===== src/rtl/wb_regfile_if.sv =====
// Writeback/register-file bus: M/W pipeline inputs, decode read ports,
// forwarding outputs and status.
interface wb_regfile_if;
    logic        writeEn_IN;
    logic        memRead_IN;
    logic [2:0]  writeRegSel_IN;
    logic [15:0] execData_IN;
    logic [15:0] memData_IN;
    logic        halt_IN;
    logic [2:0]  readReg1Sel;
    logic [2:0]  readReg2Sel;
    logic [15:0] readData1;
    logic [15:0] readData2;
    logic [15:0] wbData;
    logic [2:0]  wbRegSel;
    logic        wbValid;
    logic        halted;
    logic [15:0] writeCount;

    modport master (
        output writeEn_IN, memRead_IN, writeRegSel_IN, execData_IN, memData_IN,
               halt_IN, readReg1Sel, readReg2Sel,
        input  readData1, readData2, wbData, wbRegSel, wbValid, halted, writeCount
    );

    modport slave (
        input  writeEn_IN, memRead_IN, writeRegSel_IN, execData_IN, memData_IN,
               halt_IN, readReg1Sel, readReg2Sel,
        output readData1, readData2, wbData, wbRegSel, wbValid, halted, writeCount
    );
endinterface


===== src/rtl/wb_regfile.sv =====
// Writeback stage: selects the writeback value, commits it to an 8 x 16-bit
// register file with same-cycle read bypass, and tracks halt and write count.
module wb_regfile (
    input logic         clk,
    input logic         rst,
    wb_regfile_if.slave bus
);
    typedef enum logic {RUN, HALTED} state_t;

    state_t      state;
    logic [15:0] regs [8];
    logic [15:0] write_count;
    logic [15:0] wb_data;
    logic        wb_valid;

    assign wb_data  = bus.memRead_IN ? bus.memData_IN : bus.execData_IN;
    // A halt in writeback kills its own write as well as everything after it.
    assign wb_valid = bus.writeEn_IN & ~bus.halt_IN & (state == RUN);

    assign bus.wbData     = wb_data;
    assign bus.wbRegSel   = bus.writeRegSel_IN;
    assign bus.wbValid    = wb_valid;
    assign bus.halted     = (state == HALTED);
    assign bus.writeCount = write_count;

    // NOTE: every output gets a default first so no path leaves it unassigned (no latch).
    always_comb begin
        bus.readData1 = regs[bus.readReg1Sel];
        bus.readData2 = regs[bus.readReg2Sel];
        if (wb_valid && bus.readReg1Sel == bus.writeRegSel_IN) bus.readData1 = wb_data;
        if (wb_valid && bus.readReg2Sel == bus.writeRegSel_IN) bus.readData2 = wb_data;
    end

    // NOTE: non-blocking assignments for all state; the register array is reset
    // because software may read registers it never wrote and expects zero.
    always_ff @(posedge clk or negedge rst) begin
        if (!rst) begin
            state       <= RUN;
            write_count <= '0;
            for (int i = 0; i < 8; i++) regs[i] <= '0;
        end else begin
            if (state == RUN && bus.halt_IN) state <= HALTED;
            if (wb_valid) begin
                regs[bus.writeRegSel_IN] <= wb_data;
                if (write_count != 16'hFFFF) write_count <= write_count + 16'd1;
            end
        end
    end
endmodule

===== src/flat_wrapper.sv =====
// flat-port wrapper written by rule: the top's interface ports become plain ports
module wb_regfile_flat 
  (clk, rst, bus_writeEn_IN, bus_memRead_IN, bus_writeRegSel_IN, bus_execData_IN, bus_memData_IN, bus_halt_IN, bus_readReg1Sel, bus_readReg2Sel, bus_readData1, bus_readData2, bus_wbData, bus_wbRegSel, bus_wbValid, bus_halted, bus_writeCount);
  wb_regfile_if bus_i ();
  input logic clk;
  input logic rst;
  input wire logic [$bits(bus_i.writeEn_IN)-1:0] bus_writeEn_IN;
  input wire logic [$bits(bus_i.memRead_IN)-1:0] bus_memRead_IN;
  input wire logic [$bits(bus_i.writeRegSel_IN)-1:0] bus_writeRegSel_IN;
  input wire logic [$bits(bus_i.execData_IN)-1:0] bus_execData_IN;
  input wire logic [$bits(bus_i.memData_IN)-1:0] bus_memData_IN;
  input wire logic [$bits(bus_i.halt_IN)-1:0] bus_halt_IN;
  input wire logic [$bits(bus_i.readReg1Sel)-1:0] bus_readReg1Sel;
  input wire logic [$bits(bus_i.readReg2Sel)-1:0] bus_readReg2Sel;
  output wire logic [$bits(bus_i.readData1)-1:0] bus_readData1;
  output wire logic [$bits(bus_i.readData2)-1:0] bus_readData2;
  output wire logic [$bits(bus_i.wbData)-1:0] bus_wbData;
  output wire logic [$bits(bus_i.wbRegSel)-1:0] bus_wbRegSel;
  output wire logic [$bits(bus_i.wbValid)-1:0] bus_wbValid;
  output wire logic [$bits(bus_i.halted)-1:0] bus_halted;
  output wire logic [$bits(bus_i.writeCount)-1:0] bus_writeCount;
  assign bus_i.writeEn_IN = bus_writeEn_IN;
  assign bus_i.memRead_IN = bus_memRead_IN;
  assign bus_i.writeRegSel_IN = bus_writeRegSel_IN;
  assign bus_i.execData_IN = bus_execData_IN;
  assign bus_i.memData_IN = bus_memData_IN;
  assign bus_i.halt_IN = bus_halt_IN;
  assign bus_i.readReg1Sel = bus_readReg1Sel;
  assign bus_i.readReg2Sel = bus_readReg2Sel;
  assign bus_readData1 = bus_i.readData1;
  assign bus_readData2 = bus_i.readData2;
  assign bus_wbData = bus_i.wbData;
  assign bus_wbRegSel = bus_i.wbRegSel;
  assign bus_wbValid = bus_i.wbValid;
  assign bus_halted = bus_i.halted;
  assign bus_writeCount = bus_i.writeCount;
  wb_regfile u_core (.clk(clk), .rst(rst), .bus(bus_i));
endmodule

===== config.mk =====
export PLATFORM = ihp-sg13g2
export DESIGN_NAME = wb_regfile_flat
export DESIGN_NICKNAME = d
export VERILOG_FILES = /design/src/rtl/wb_regfile_if.sv /design/src/rtl/wb_regfile.sv /design/src/flat_wrapper.sv
export SDC_FILE = /design/constraint.sdc
export NUM_CORES = 1
export LEC_CHECK = 0
export BUFFER_PORTS_ARGS = -buffer_cell sg13g2_buf_2
export CELL_PAD_IN_SITES_DETAIL_PLACEMENT = 0
export CELL_PAD_IN_SITES_GLOBAL_PLACEMENT = 1
export CORE_UTILIZATION = 52
export DETAILED_ROUTE_END_ITERATION = 8
export PLACE_DENSITY_LB_ADDON = 0.25
export SYNTH_ARGS = -nofsm -noshare
export SYNTH_HDL_FRONTEND = slang
export SYNTH_SLANG_ARGS = --single-unit
export TNS_END_PERCENT = 100

===== constraint.sdc =====
create_clock -name clk -period 2.15 [get_ports clk]
set_input_delay 0.43 -clock clk [delete_from_list [all_inputs] [get_ports clk]]
set_output_delay 0.43 -clock clk [all_outputs]
set_load 0.01 [all_outputs]

==> results by group, run 1 <==
Power and ir drop
  • LEAKAGE: 780 nW
  • Largest vdd supply drop: 0.00916 V
  • P per Cell Area: 421 nW/µm²

Synthesis
  • Synth Warn #: 1
  • Synth area leader: dfrbpq_1
  • Top post-synthesis cells by area: dfrbpq_1 48%, mux4_1 16%, mux2_1 8.2%, o21ai_1 7.8%, nand2_1 6.5%
  • Unique cell type count in the Yosys netlist: 29
  • Post-synthesis sequential area ratio: 47.8%
  • Post-Syn Area: 14900 µm²
  • Synth Instances: 750
  • Synth top area share: 47.8%
  • Synthesized area per cell: 19.8 µm²
  • Post-synthesis register bit count: 145
  • Mapped Nets: 796

Clocking
  • Clk sink count: 145
  • CTS tree: done
  • Clock Path Buffers: 3
  • Post_cts resized: 0
  • Worst-path clk slew: 0.03 ns
  • Htree depth: 5
  • Num CTS Buffers: 49
  • Worst-skew pair later-pin latency: 0.37 ns
  • CTS Hold Bufs: 0
  • Setup Fix Bufs, Post-CTS: 0
  • Root Driver: buf_8

Layout
  • Fin nets: 1000
  • Inserted Diodes: 0
  • Share of post-route cells with drive strength above 1: 19.4%
  • Commonest non-fill, non-tap cell in the layout: dfrbpq_1
  • Fin area: 17700 µm²
  • Final core occ: 63.2%
  • Most frequent cells in the layout: 145 x dfrbpq_1, 132 x nand2_1, 128 x o21ai_1
  • P&R area growth vs syn: 19.3%

Detailed routing
  • Vias per cell: 6.75
  • Drt first pass iters: 5
  • DRC Markers: 0
  • Starting DRT DRC Count: 431
  • DR WL/cell: 33.0 µm
  • Post-DRT Antenna Nets: 0
  • Routed WL: 32000 µm
  • Vias: 6530

Critical path
  • R2r setup slk: 0.60 ns
  • CP Class: reg2out
  • Worst-case reg-to-reg path depth: 7
  • Worst path arrival time: 1.50 ns
  • Crit path max fanout: 8
  • Setup crit end kind: output pin
  • Data required time of the critical path: 1.72 ns
  • CP startpoint kind: flop
  • R2r startpoint: u_core.bus.halted
  • FF-to-FF End: u_core.regs[21]

Global route
  • Tot GR Track Use: 10.3%
  • Pin count of the biggest net entering global routing: 17
  • Antenna violations before repair: 0
  • Vias in the first global route: 6742
  • First-pass GRT wire length: 48900 µm
  • Gr ovfl total: 0

Floorplan
  • Die width: 204 µm
  • Top Ports: 115
  • # rows: 44
  • Initial cell density of the core: 53.0%
  • Chip Height: 204 µm
  • Die area: 41600 µm²
  • N_taps: 0
  • Core Region: 28000 µm²

Worst hold path
  • Worst hold start: u_core.regs[84]
  • Hold Path End: u_core.regs[84]
  • Worst hold path class: reg2reg
  • Hold path depth: 2

Timing
  • Final hold slack: 0.293 ns
  • Worst slew margin: 86.1%
  • Fin crit share: 89.9%
  • Number of setup violations in the final report: 0
  • Worst Tran Pin Value: 0.348 ns
  • Sum of negative setup slack: 0 ns
  • Fmax: 517 MHz
  • Worst Skew: 0.00406 ns
  • Min Tclk post-route: 1.93 ns
  • Max-fanout violation count: 1
  • RSZ-0062 raised after global routing: false
  • Final Max Tran Viols: 0
  • Final Hold Fails: 0

Status
  • Outcome: finished, violations left
  • Violated checks: fanout limit

Run
  • Max-cap viol count: 0

Place
  • GP Congestion: 0.529
  • Area after DPL: 16100 µm²
  • Port bufs: 114
  • DP HPWL: 24400 µm
[worst max-delay path: stages, from the launching register on]
cell	delay (ns)
dfrbpq_1	0.18
nor2_2	0.07
nand2_2	0.11
nor4_1	0.20
buf_4	0.19
buf_8	0.11
mux2_1	0.17
buf_2	0.10
[metal layers]
| layer | part of all wire, % | wire (µm) | global-route usage (%) |
|---|---|---|---|
| Metal5 | 0.069 | 22 | 0 |
| Metal4 | 3.5 | 1120 | 0.375 |
| Metal3 | 42 | 13500 | 15.5 |
| Metal2 | 54 | 17300 | 26.6 |
[final cells by class]
class,count,area [µm²]
fill,1310,10300
sequential,145,7100
multi-input combinational,491,6810
timing repair buffer,240,2070
clock buffer,49,1500
inverter,27,147
clock inverter,15,81.6
[where the power goes]
group          internal [W]  switching, W
combinational      0.000263      0.000237
clock               0.00223      0.000981
sequential          0.00372     0.0000367
[through the flow]
| step | worst slack (ns) | total power, W | instances |
|---|---|---|---|
| after global placement | 0.276 | 0.00426 | 903 |
| after global routing | 0.0968 | 0.00764 | 967 |
| final | 0.216 | 0.00746 | 967 |
| after CTS | 0.174 | 0.00747 | 967 |
| after floorplan | 0.446 | 0.00410 | 750 |
| after detailed placement | 0.258 | 0.00428 | 903 |
[state kept, by name, summed over array words and instances, names as in the netlist]
register               cells
u_core.regs              128
u_core.bus.writeCount     16
u_core.bus.halted          1
[worst max-delay path by stage]
stage | start | slack [ns] | depth (start not counted) | to
6_report | u_core.bus.halted | 0.22 | 7 | bus_readData2[7]
4_1_cts | u_core.bus.halted | 0.17 | 7 | bus_readData2[8]
3_3_place_gp | bus_readReg1Sel[0] | 0.28 | 7 | bus_readData1[10]
3_5_place_dp | bus_halt_IN | 0.26 | 8 | bus_readData2[8]
5_1_grt | u_core.bus.halted | 0.1 | 7 | bus_readData2[8]
2_1_floorplan | bus_readReg2Sel[2] | 0.45 | 5 | bus_readData2[0]
[synth_stat cells, drive strengths merged]
cell type  instances
or4                1
xor2               9
and2               1
nor4               8
nor2               7
dfrbpq           145
buf               87
nand4             15
nand2            134
and4               1
nor2b             19
nor3               5
mux2              67
and3               1
o21ai            128
a21o               2
nand3              2
a22oi              1
mux4              64
inv               27
a21oi             22
xnor2              3
nand2b             1
[kinds of logic (layout without fill, tap and decap cells)]
family,Yosys count,in the layout,share of synthesized area [%]
xor+xnor,12,12,1.17
mux,131,131,24.6
buf+inv,114,331,6.29
flops,145,145,47.8
compound gates,153,153,9.41
simple gates,195,195,10.7
Power figures use the tool's default switching activity.
==> inputs of run 2 (changes only) <==
CORE_UTILIZATION = 26   (was 52)
SLEW_MARGIN = 10   (was unset)
==> run 2 against run 1 <==
Effect of this change:
- the flow still finishes with violations (fanout limit)
- clock skew barely moved
- design area rose by 0.51%
- utilization fell by 31 points
- die area rose by 80%
- power rose by 0.20%
- via count fell by 2.9%
- critical path type unchanged
- routed wire length rose by 8.9%
- final cell count rose by 0.41%
- sequential power barely moved
- fmax fell by 1.4%
==> results by group, run 2 (same netlist as run 1, synthesis figures left out) <==
Status
  • Outcome: finished, violations left
  • Violated checks: fanout limit

Critical path
  • Worst path arrival time: 1.53 ns (+0.03 ns)
  • Crit path max fanout: 6 (-2)
  • Data required time of the critical path: 1.72 ns (about the same)
  • CP Class: reg2out
  • CP startpoint kind: flop
  • Setup crit end kind: output pin

Power and ir drop
  • Seq pwr share: 50.2% (about the same)
  • Internal: 0.00620 W (about the same)
  • Clock Power Share: 43.1% (about the same)
  • NetSw: 0.00127 W (+1.0%)
  • Largest vdd supply drop: 0.00919 V (+0.23%)
  • LEAKAGE: 2480 nW (+220%)
  • P per Cell Area: 420 nW/µm² (-0.31%)
  • Sw Share: 16.9% (+0.14 points)
  • PnR Total Power: 0.00747 W (+0.20%)
  • Comb power frac: 6.7% (about the same)

Floorplan
  • Core Region: 55900 µm² (+100%)
  • Top Ports: 115 (unchanged)
  • # rows: 62 (+41%)
  • Die area: 75100 µm² (+80%)
  • Initial cell density of the core: 26.6% (-26 points)
  • Die width: 274 µm (+34%)
  • Chip Height: 274 µm (+34%)
  • N_taps: 0 (unchanged)

Layout
  • Fin area: 17800 µm² (+0.51%)
  • Max FFs per register: 128 (unchanged)
  • Fin nets: 1004 (+0.40%)
  • Most frequent cells in the layout: 145 x dfrbpq_1, 132 x nand2_1, 128 x o21ai_1
  • Biggest register: u_core.regs
  • Fillers: 3673 (+180%)
  • Commonest non-fill, non-tap cell in the layout: dfrbpq_1
  • Inserted Diodes: 0 (unchanged)
  • P&R area growth vs syn: 19.9%
  • Share of post-route cells with drive strength above 1: 19.5% (+0.023 points)

Timing
  • Fin crit share: 91.3% (+1.3 points)
  • Number of setup violations in the final report: 0 (unchanged)
  • Worst Tran Pin Value: 0.405 ns (+0.0575 ns)
  • Worst Skew: 0.00406 ns (+0.00000419 ns)
  • Min Tclk post-route: 1.96 ns (+0.0280 ns)
  • Max-fanout violation count: 1 (unchanged)
  • Sum of negative setup slack: 0 ns (unchanged)
  • Final Hold Fails: 0 (unchanged)
  • Final Max Tran Viols: 0 (unchanged)
  • Fmax: 510 MHz (-1.4%)
  • RSZ-0062 raised after global routing: false
  • Worst slew margin: 83.8% (-2.3 points)

Detailed routing
  • Post-DRT Antenna Nets: 0 (unchanged)
  • Routed WL: 34800 µm (+8.9%)
  • Starting DRT DRC Count: 183 (-58%)
  • Metal4 Wirelength: 90 µm (-92%)
  • Metal3 WL post-DR: 16100 µm (+19%)
  • Vias: 6338 (-2.9%)
  • Drt first pass iters: 4 (-1)
  • WL Metal2: 18600 µm (+7.4%)
  • Vias per cell: 6.53 (-3.3%)
  • DRC Markers: 0 (unchanged)
  • DR WL/cell: 35.8 µm (+8.4%)

Clocking
  • Htree depth: 5 (unchanged)
  • CTS tree: done
  • CTS Hold Bufs: 0 (unchanged)
  • Root Driver: buf_8
  • Worst-skew pair later-pin latency: 0.37 ns (about the same)
  • Clock Path Buffers: 3 (unchanged)
  • Num CTS Buffers: 49 (unchanged)
  • Clk sink count: 145 (unchanged)
  • Worst-path clk slew: 0.03 ns (about the same)

Worst hold path
  • Worst hold path class: reg2reg

Global route
  • First-pass GRT wire length: 51400 µm (+5.0%)
  • Tot GR Track Use: 6.05% (-4.2 points)
  • Antenna violations before repair: 0 (unchanged)
  • Pin count of the biggest net entering global routing: 17 (unchanged)
  • Gr ovfl total: 0 (unchanged)
  • Vias in the first global route: 6711 (-0.46%)

Place
  • GP Congestion: 0.488 (-7.8%)
  • Area after DPL: 16200 µm² (+0.25%)
  • DP HPWL: 26800 µm (+9.9%)
  • Port bufs: 114 (unchanged)

Run
  • Max-cap viol count: 0 (unchanged)
## run 2: cell types whose count changed in the layout (fill, tap and decap cells not counted)
| cell | delta |
|---|---|
| nor4_2 | +2 |
| buf_8 | +4 |
| buf_1 | +5 |
| buf_2 | -2 |
| nor4_1 | -2 |
| buf_4 | -3 |
## run 2: final timing paths
path,from,end,slack (ns),depth (start not counted)
max in group asynchronous,rst,u_core.regs[43],1.23,3
min,u_core.regs[11],u_core.regs[11],0.29,2
min reg2reg,u_core.regs[11],u_core.regs[11],0.29,2
max reg2reg,u_core.bus.halted,u_core.regs[70],0.80,6
min in group asynchronous,rst,u_core.regs[118],0.56,2
max,u_core.bus.halted,bus_readData1[2],0.19,7
## run 2: area by class of cell
class	instances	area [µm²]	share of cell area (%)
inverters	27	147	0.825
clock buffers	49	1500	8.44
multi-input cells	491	6830	38.4
flip-flops and latches	145	7100	39.9
clock inverters	15	81.6	0.458
repair buffers	244	2140	12.0
## run 2: through the flow
step | hold slack, ns | cells | setup slack, ns | utilization, %
5_1_grt | 0.300 | 971 | 0.0113 | 31.9
3_3_place_gp | 0.285 | 903 | 0.144 | 28.9
6_report | 0.294 | 971 | 0.188 | 31.9
4_1_cts | 0.290 | 967 | 0.00151 | 31.8
3_5_place_dp | 0.290 | 903 | 0.0987 | 28.9
2_1_floorplan | 0.272 | 750 | 0.446 | -
## run 2: power by group through the flow
stage	sequential, W	combinational, W	clock [W]
floorplan	0.00377	0.000326	0
global placement	0.00378	0.000514	0
detailed placement	0.00378	0.000513	0
CTS	0.00375	0.000515	0.00326
global route	0.00375	0.000549	0.00340
finish	0.00375	0.000504	0.00322
## run 2: routing by layer
layer	up-vias	global-route usage, %	share of wire [%]
Metal2	3037	14.5	54
Metal1	3281	-	-
Metal3	18	10.2	46
Metal4	2	0	0.26
Metal5	-	0	0
## run 2: worst max-delay path, stage by stage (launching register included)
cell	delay (ns)
dfrbpq_1	0.18
nor2_2	0.11
nand2_2	0.13
nor4_2	0.19
buf_4	0.16
buf_2	0.12
mux2_1	0.17
buf_2	0.09
## run 2: what timing repair did
action	in CTS	in global routing
setup endpoints to repair	0	22
resized for setup	0	2
setup buffers	0	4
==> inputs of run 3 (changes only) <==
--- a/config.mk
+++ b/config.mk
@@ -7,3 +7,2 @@
 export LEC_CHECK = 0
-export BUFFER_PORTS_ARGS = -buffer_cell sg13g2_buf_2
 export CELL_PAD_IN_SITES_DETAIL_PLACEMENT = 0
@@ -12,2 +11,3 @@
 export DETAILED_ROUTE_END_ITERATION = 8
+export DONT_BUFFER_PORTS = 1
 export PLACE_DENSITY_LB_ADDON = 0.25
--- a/constraint.sdc
+++ b/constraint.sdc
@@ -3,2 +3,2 @@
 set_output_delay 0.43 -clock clk [all_outputs]
-set_load 0.01 [all_outputs]
+set_load 0.1 [all_outputs]
==> run 3 against run 2 <==
Effect of this change:
- the run still ends with fanout limit unresolved
- sequential power hardly changed
- via count is 5.6% lower
- first-iteration DRC count is 34% higher
- clock skew is 0.0091 ns higher
- sequential share of layout area is 1.4 points higher
- register-to-register slack hardly changed
- count of clock-buffer cells in the layout stayed put
- routed wire length is 4.4% lower
- hold slack worse by 0.092 ns
- clock power hardly changed
==> results by group, run 3 (same netlist as run 1, synthesis figures left out) <==
Layout
  • Biggest register: u_core.regs
  • Most frequent cells in the layout: 145 x dfrbpq_1, 132 x nand2_1, 128 x o21ai_1
  • Fin nets: 897 (-11%)
  • Inserted Diodes: 0 (unchanged)
  • Final core occ: 30.8% (-1.1 points)
  • Max FFs per register: 128 (unchanged)
  • Share of post-route cells with drive strength above 1: 11.0% (-8.5 points)
  • P&R area growth vs syn: 16.0%
  • Commonest non-fill, non-tap cell in the layout: dfrbpq_1

Floorplan
  • Top Ports: 115 (unchanged)
  • Die area: 75100 µm² (unchanged)
  • # rows: 62 (unchanged)
  • Core Region: 55900 µm² (unchanged)
  • Chip Height: 274 µm (unchanged)
  • Initial cell density of the core: 26.6% (unchanged)
  • N_taps: 0 (unchanged)
  • Die width: 274 µm (unchanged)

Critical path
  • Crit path max fanout: 8 (+2)
  • Critical path's slowest cell: mux2_1
  • Worst path arrival time: 1.57 ns (+0.04 ns)
  • Data required time of the critical path: 1.72 ns (about the same)
  • Worst Path Buf+Inv: 3 (unchanged)
  • CP Class: reg2out
  • Setup crit end kind: output pin
  • CP startpoint kind: flop
  • Crit path cell chain: nor2_2, nand2_2, nor4_2, buf_1, buf_4, mux2_1, buf_8
  • Maximum single-stage delay on the critical path: 0.20 ns (about the same)
  • CP delay by family, top: simple AND/OR/NAND/NOR gates

Timing
  • Fin crit share: 93.0% (+1.8 points)
  • Fmax: 500 MHz (-1.9%)
  • Number of setup violations in the final report: 0 (unchanged)
  • Min Tclk post-route: 2.00 ns (+0.0378 ns)
  • RSZ-0062 raised after global routing: false
  • Final Hold Fails: 0 (unchanged)
  • Final Max Tran Viols: 0 (unchanged)
  • Worst Skew: 0.0132 ns (+0.00914 ns)
  • Sum of negative setup slack: 0 ns (unchanged)
  • Final hold slack: 0.202 ns (-0.0919 ns)
  • Worst slew margin: 79.3% (-4.5 points)
  • Worst Tran Pin Value: 0.519 ns (+0.114 ns)
  • Max-fanout violation count: 1 (unchanged)

Power and ir drop
  • Largest vdd supply drop: 0.00637 V (-31%)
  • PnR Total Power: 0.00749 W (+0.21%)
  • P per Cell Area: 435 nW/µm² (+3.6%)
  • LEAKAGE: 2530 nW (+2.0%)

Clocking
  • CTS tree: done
  • Clock Path Buffers: 3 (unchanged)
  • Root Driver: buf_8
  • CTS Hold Bufs: 0 (unchanged)
  • Htree depth: 5 (unchanged)
  • Worst-path clk slew: 0.03 ns (about the same)
  • Num CTS Buffers: 49 (unchanged)
  • Worst-skew pair later-pin latency: 0.38 ns (about the same)
  • Clk sink count: 145 (unchanged)

Place
  • DP HPWL: 23100 µm (-14%)
  • Port bufs: 0 (-100%)
  • GP Congestion: 0.486 (-0.41%)

Run
  • Max-cap viol count: 0 (unchanged)

Global route
  • Vias in the first global route: 6229 (-7.2%)
  • First-pass GRT wire length: 49500 µm (-3.7%)
  • Tot GR Track Use: 5.83% (-0.22 points)
  • Antenna violations before repair: 0 (unchanged)
  • Gr ovfl total: 0 (unchanged)
  • Pin count of the biggest net entering global routing: 146 (+129)

Detailed routing
  • Vias per cell: 6.92 (+6.1%)
  • WL Metal2: 18300 µm (-1.5%)
  • DRC Markers: 0 (unchanged)
  • Vias: 5981 (-5.6%)
  • Metal3 WL post-DR: 14700 µm (-8.4%)
  • Metal4 Wirelength: 207 µm (+130%)
  • Routed WL: 33300 µm (-4.4%)
  • Drt first pass iters: 4 (unchanged)
  • Starting DRT DRC Count: 245 (+34%)
  • DR WL/cell: 38.5 µm (+7.5%)
  • Post-DRT Antenna Nets: 0 (unchanged)

Worst hold path
  • Worst hold path class: in2async

Status
  • Violated checks: fanout limit
  • Outcome: finished, violations left
==> run 3: cell types whose count changed in the layout (fill, tap and decap cells not counted), sizes merged <==
cell | previous run | this run
buf | 293 | 186
==> run 3: layout make-up <==
cell class	instances	area, µm²
clock inverters	15	81.6
inverters	27	147
multi-input cells	491	6830
clock buffers	49	1500
fillers	3629	38700
flip-flops and latches	145	7100
repair buffers	137	1550
==> run 3: power breakdown <==
part	switching [W]	internal [W]
logic	0.000285	0.000231
registers	0.0000326	0.00372
clock network	0.000996	0.00223
==> run 3: final timing paths <==
check / start / end / slack (ns) / depth (start not counted)
max in group asynchronous: rst / u_core.regs[114] / 1.86 / 0
worst max register to register: u_core.bus.halted / u_core.regs[126] / 0.79 / 6
worst max-delay path: u_core.bus.halted / bus_readData1[3] / 0.15 / 7
worst min register to register: u_core.regs[73] / u_core.regs[73] / 0.29 / 2
worst min-delay path: rst / u_core.regs[119] / 0.20 / 0
min in group clk: bus_writeEn_IN / u_core.bus.writeCount[4] / 0.23 / 2
==> run 3: per-layer routing <==
layer,GRT usage [%],part of all wire [%],vias to the layer above
Metal1,-,-,3059
Metal2,14.5,55,2892
Metal3,9.37,44,30
Metal4,0,0.62,0
Metal5,0,0,-
==> run 3: what timing repair did <==
item	4_1_cts	5_1_grt
setup buffers	0	5
endpoints found under the setup margin	16	30
resized for setup	2	4
pin swaps	0	2
==> run 3: metrics by stage <==
step / area [µm²] / setup slack (ns) / std cells
floorplan: 14900 / 0.0847 / 750
global placement: 15600 / 0.144 / 795
detailed placement: 15600 / 0.146 / 795
CTS: 17200 / 0.0157 / 859
global route: 17200 / 0.0162 / 864
finish: 17200 / 0.150 / 864
